File: src/rtl/softmax_argmax_reader_pkg.sv
// Shared definitions for the softmax argmax reader.
//
// The global sizing macros describe the output layer of the network:
//   SOFTMAX_NODES           - number of layer-2 sums that are scanned
//   LAYER_2_OUT_BIT_WIDTH   - width of one signed layer-2 sum
//   SOFTMAX_CLASS_BIT_WIDTH - width of a class index, max(1, clog2(nodes))
//
// The package re-exports these as localparams so that parameter defaults do
// not depend on macro visibility in other files. It also holds the FSM state
// encoding of the reader.

`ifndef GLOBAL_VARIABLES_V
`define GLOBAL_VARIABLES_V
`define SOFTMAX_NODES 4
`define LAYER_2_OUT_BIT_WIDTH 6
`define SOFTMAX_CLASS_BIT_WIDTH 2
`endif

package softmax_argmax_reader_pkg;

    localparam int DEF_NODES       = `SOFTMAX_NODES;
    localparam int DEF_WIDTH       = `LAYER_2_OUT_BIT_WIDTH;
    localparam int DEF_CLASS_WIDTH = `SOFTMAX_CLASS_BIT_WIDTH;

    // IDLE waits for a vector, SCAN walks the captured copy one node per
    // cycle, HOLD presents the result until the consumer takes it.
    typedef enum logic [1:0] {
        ST_IDLE = 2'd0,
        ST_SCAN = 2'd1,
        ST_HOLD = 2'd2
    } state_e;

endpackage

File: src/rtl/softmax_argmax_reader.sv
// softmax_argmax_reader
//
// Finds the index and value of the largest signed sum produced by the
// layer-2 multiply-accumulate store. The whole vector is copied into a
// shadow register on capture, so the producer may change sumsIn freely while
// the scan runs. One node is compared per cycle; ties keep the lower index.
//
// Ports
//   clk          - single clock, rising edge
//   clr          - synchronous active-high reset
//   sumsIn       - NODES packed two's complement sums, node i at [i*WIDTH +: WIDTH]
//   sumsValid    - sumsIn complete and stable this cycle
//   sumsReady    - high in IDLE, a capture happens when this and sumsValid are high
//   classOut     - index of the largest sum
//   maxValueOut  - value of the largest sum
//   resultValid  - high in HOLD, classOut/maxValueOut hold the new result
//   resultReady  - consumer accepts the result, returns the block to IDLE
//   busy         - high while scanning or holding a result

module softmax_argmax_reader
    import softmax_argmax_reader_pkg::*;
#(
    parameter int NODES       = DEF_NODES,
    parameter int WIDTH       = DEF_WIDTH,
    parameter int CLASS_WIDTH = DEF_CLASS_WIDTH
) (
    input  logic                     clk,
    input  logic                     clr,
    input  logic [NODES*WIDTH-1:0]   sumsIn,
    input  logic                     sumsValid,
    output logic                     sumsReady,
    output logic [CLASS_WIDTH-1:0]   classOut,
    output logic [WIDTH-1:0]         maxValueOut,
    output logic                     resultValid,
    input  logic                     resultReady,
    output logic                     busy
);

    state_e state_q, state_d;

    logic [NODES*WIDTH-1:0] shadow_q, shadow_d;
    logic [CLASS_WIDTH-1:0] scan_idx_q, scan_idx_d;
    logic [CLASS_WIDTH-1:0] best_idx_q, best_idx_d;
    logic [WIDTH-1:0]       best_val_q, best_val_d;
    logic [CLASS_WIDTH-1:0] class_q, class_d;
    logic [WIDTH-1:0]       max_q, max_d;

    logic [WIDTH-1:0]       scan_node;
    logic                   scan_last;
    logic                   scan_wins;

    // State register.
    always_ff @(posedge clk) begin
        if (clr) begin
            state_q <= ST_IDLE;
        end else begin
            state_q <= state_d;
        end
    end

    // Datapath registers; clr wipes the captured vector and the visible result.
    always_ff @(posedge clk) begin
        if (clr) begin
            shadow_q   <= '0;
            scan_idx_q <= '0;
            best_idx_q <= '0;
            best_val_q <= '0;
            class_q    <= '0;
            max_q      <= '0;
        end else begin
            shadow_q   <= shadow_d;
            scan_idx_q <= scan_idx_d;
            best_idx_q <= best_idx_d;
            best_val_q <= best_val_d;
            class_q    <= class_d;
            max_q      <= max_d;
        end
    end

    // Node under evaluation and the signed comparator. Strictly greater is
    // required to replace the running best, which keeps the lower index on ties.
    always_comb begin
        scan_node = shadow_q[int'(scan_idx_q)*WIDTH +: WIDTH];
        scan_last = (int'(scan_idx_q) == NODES - 1);
        scan_wins = ($signed(scan_node) > $signed(best_val_q));
    end

    // Next-state logic.
    always_comb begin
        state_d = state_q;
        case (state_q)
            ST_IDLE: begin
                if (sumsValid) begin
                    state_d = (NODES == 1) ? ST_HOLD : ST_SCAN;
                end
            end
            ST_SCAN: begin
                if (scan_last) begin
                    state_d = ST_HOLD;
                end
            end
            ST_HOLD: begin
                if (resultReady) begin
                    state_d = ST_IDLE;
                end
            end
            default: state_d = ST_IDLE;
        endcase
    end

    // Datapath next values. The running best lives in best_*; the visible
    // result registers are only written when the scan finishes, so the
    // previous result stays on the outputs through IDLE and a new capture.
    always_comb begin
        shadow_d   = shadow_q;
        scan_idx_d = scan_idx_q;
        best_idx_d = best_idx_q;
        best_val_d = best_val_q;
        class_d    = class_q;
        max_d      = max_q;
        case (state_q)
            ST_IDLE: begin
                if (sumsValid) begin
                    shadow_d   = sumsIn;
                    best_idx_d = '0;
                    best_val_d = sumsIn[WIDTH-1:0];
                    if (NODES == 1) begin
                        scan_idx_d = '0;
                        class_d    = '0;
                        max_d      = sumsIn[WIDTH-1:0];
                    end else begin
                        scan_idx_d = CLASS_WIDTH'(1);
                    end
                end
            end
            ST_SCAN: begin
                if (scan_wins) begin
                    best_idx_d = scan_idx_q;
                    best_val_d = scan_node;
                end
                if (scan_last) begin
                    class_d = scan_wins ? scan_idx_q : best_idx_q;
                    max_d   = scan_wins ? scan_node  : best_val_q;
                end else begin
                    scan_idx_d = scan_idx_q + 1'b1;
                end
            end
            default: begin
            end
        endcase
    end

    // Outputs are decoded from the registered state only.
    always_comb begin
        sumsReady   = (state_q == ST_IDLE);
        resultValid = (state_q == ST_HOLD);
        busy        = (state_q == ST_SCAN) || (state_q == ST_HOLD);
        classOut    = class_q;
        maxValueOut = max_q;
    end

endmodule

File: config.mk
export PLATFORM = asap7
export DESIGN_NAME = softmax_argmax_reader
export DESIGN_NICKNAME = d
export VERILOG_FILES = /design/src/rtl/softmax_argmax_reader_pkg.sv /design/src/rtl/softmax_argmax_reader.sv
export SDC_FILE = /design/constraint.sdc
export NUM_CORES = 1
export LEC_CHECK = 0
export BUFFER_PORTS_ARGS = -buffer_cell BUFx2_ASAP7_75t_R
export CAP_MARGIN = 30
export CORE_ASPECT_RATIO = 0.7
export CORE_UTILIZATION = 45
export CORNER = BC
export DETAILED_ROUTE_END_ITERATION = 12
export HOLD_SLACK_MARGIN = 3.0
export PLACE_DENSITY = 0.67
export SYNTH_ARGS = -nofsm -noshare
export SYNTH_HDL_FRONTEND = slang
export SYNTH_SLANG_ARGS = --single-unit
export TNS_END_PERCENT = 1
File: constraint.sdc
# times in ps, capacitances in fF
create_clock -name clk -period 250 [get_ports clk]
set_input_delay 50 -clock clk [delete_from_list [all_inputs] [get_ports clk]]
set_output_delay 50 -clock clk [all_outputs]
set_load 5 [all_outputs]
==> flow_summary.ini <==
[status]
outcome = completed

[yosys]
synth-seq-cells = 44
yosys_warnings = 1
synthCells = 276
synth_cell_type_count = 32
ys_async_sr_fraction = 0
syn_area_um2 = 35.1
yosysTopAreaCell = DFFHQNx1
ys.flop_type = DFFHQNx1
syn_area_per_cell_um2 = 0.127
yosysSeqAreaShare = 0.366
synthTopCellsByArea = DFFHQNx1 (37%), OA211x2 (11%), NAND2x1 (6.7%)
yosysMostFrequentCell = DFFHQNx1
synthesis.nets = 304
netlist_top_cells_count = DFFHQNx1 (44), INVx1 (35), OA211x2 (33)
synth_top_area_frac = 0.366

[clock_tree]
cts_setup_buffers = 0
ctsResizeCount = 0
cts_buffer_depth = 2
root_buffer = BUFx2
ctsHoldBuffers = 0
cts_tree = done
cts.sinks = 44
htreeDepth = 2
cts_made_buffers = 5
insertion_delay_ps = 42
clkTransAtPathRegs_ps = 31

[sta]
setup_tns_ps = 0
rsz0062_at_grt = false
finalCritPeriodShare = 0.979
maxSlewViolCount = 0
finalSetupViolations = 0
hold_viol = 0
max_slew_margin = 0.772
tightest_slew_ps = 73.0
max_freq_mhz = 4090
fin_hold_ws_ps = 22.7
min_period_ps = 245
fin_worst_skew_ps = 3.95

[route]
firstDrtPassIters = 4
m2_length_um = 323
drt-initial-drc-count = 51
route.m4.wl_um = 53
wl_m3_um = 277
ant_nets = 0
avgRoutedWirePerCell_um = 1.83
routed_wl_um = 678
via_per_inst = 6.88
drc = 0
num_vias = 2553

[setup_path]
crit_arrival_ps = 280
crit_type = reg2reg
worst_ep_required_time_ps = 285
reg2reg_slack_ps = 5
regToRegEndpoint = best_idx_q[1]
worstSetupEndpointType = flop
worstRegToRegCells = 8
cp-start-kind = flop
path_max_fanout = 22
timing.rr.start = scan_idx_q[1]

[hold_path]
hp-class = in2reg
whs_endpoint = state_q[1]
min_from = resultReady
whs_path_depth = 3

[global_routing]
grt_max_degree = 23
overflow = 0
grt_pass1_vias = 2415
grt_usage = 0.0728
grt_pass1_wl_um = 1100

[die]
core_area_um2 = 76.4
num_rows = 27
die_h_um = 9.38
die_w_um = 12.5
die-area_um2 = 118
io_pins = 39
start_util = 0.459

[job]
maxCapViolations = 0

[cells_and_area]
diodes = 0
layout-drive-gt1-share = 0.451
fin_nets = 344
syn_to_final_growth_pct = 13.6

[place]
port-buffer-count = 38
dp.final_hpwl_um = 513
finalWeightedCongestion = 0.521

[power]
peakVddDrop_uv = 6500
power_density_nw_per_um2 = 17000
p_leak_nw = 24.4
==> power breakdown <==
part / switching, mW / total (mW) / internal (mW)
Sequential: 0.0154 / 0.305 / 0.290
Combinational: 0.115 / 0.229 / 0.114
Clock: 0.0921 / 0.141 / 0.0488
Total: 0.222 / 0.675 / 0.453
==> critical path: stages (launching register included) <==
cell and delay, ps:
DFFHQNx1 46, BUFx6f 23, NAND2x1 7, OA211x2 28
OA222x2 24, AO221x2 31, OAI21x1 28, AND5x1 34
OR3x2 13
==> layout make-up <==
cell class,count,area (um2)
clock inverter,1,0.0729
fill,419,36.6
tap,54,1.57
sequential,44,12.8
clock buffer,7,0.598
multi-input combinational,183,19.6
inverter,35,1.53
timing repair buffer,47,3.62
==> cells in the final DEF (no fill, tap or decap) <==
cell,instances
DFFHQNx1,44
BUFx2,43
INVx1,35
OA211x2,33
NAND2x1,27
AND2x2,15
OR2x2,15
OA21x2,14
NOR2x1,13
AO21x1,10
AND3x1,9
AOI21x1,8
BUFx3,8
AO221x1,6
OR3x1,5
OAI21x1,4
OAI22x1,4
AO211x2,3
AOI211x1,3
MAJx2,2
AO32x1,2
BUFx4f,2
OA22x2,1
OA221x2,1
OA222x2,1
AO221x2,1
AOI22x1,1
OA31x2,1
OR4x1,1
AND5x1,1
OR3x2,1
AND4x1,1
INVx3,1
BUFx6f,1
==> registers in the layout, indices dropped and copies added, names as in the netlist <==
name and flops:
shadow_q 24, best_val_q 6, maxValueOut 6, best_idx_q 2, classOut 2, scan_idx_q 2
state_q 2
==> metrics by stage <==
stage | std cells | area (um2) | utilization | power (mW) | worst slack, ps
floorplan | 276 | 35.1 | - | 0.511 | 13.7
global placement | 363 | 39.1 | 0.512 | 0.542 | 9.45
detailed placement | 363 | 39.1 | 0.512 | 0.543 | 5.91
CTS | 371 | 39.8 | 0.521 | 0.675 | 7.22
global route | 371 | 39.8 | 0.521 | 0.694 | 0.386
finish | 371 | 39.8 | 0.521 | 0.675 | 5.34
==> logic make-up (layout without fill, tap and decap cells) <==
family / Yosys count / in the layout / share of synthesized area
AO/OA/AOI/OAI: 93 / 93 / 0.329
adder cells (fa/ha/maj): 2 / 2 / 0.00749
buffers and inverters: 49 / 90 / 0.0753
flip-flops: 44 / 44 / 0.366
AND/OR/NAND/NOR: 88 / 88 / 0.222
==> metal layers <==
layer	track usage	share of wire
M7	0	0
M6	0	0
M5	0.0262	0.037
M4	0.0291	0.078
M3	0.119	0.41
M2	0.184	0.48
==> how the worst max path moves through the flow <==
stage / startpoint / endpoint / slack [ps] / depth (start not counted)
2_1_floorplan: scan_idx_q[0] / best_idx_q[1] / 14 / 7
3_3_place_gp: scan_idx_q[1] / best_idx_q[1] / 9 / 8
3_5_place_dp: scan_idx_q[1] / best_idx_q[1] / 6 / 8
4_1_cts: scan_idx_q[1] / best_idx_q[1] / 7 / 8
6_report: scan_idx_q[1] / best_idx_q[1] / 5 / 8
5_1_grt: scan_idx_q[1] / best_idx_q[1] / 0.4 / 8
(Power assumes the default switching activity.)
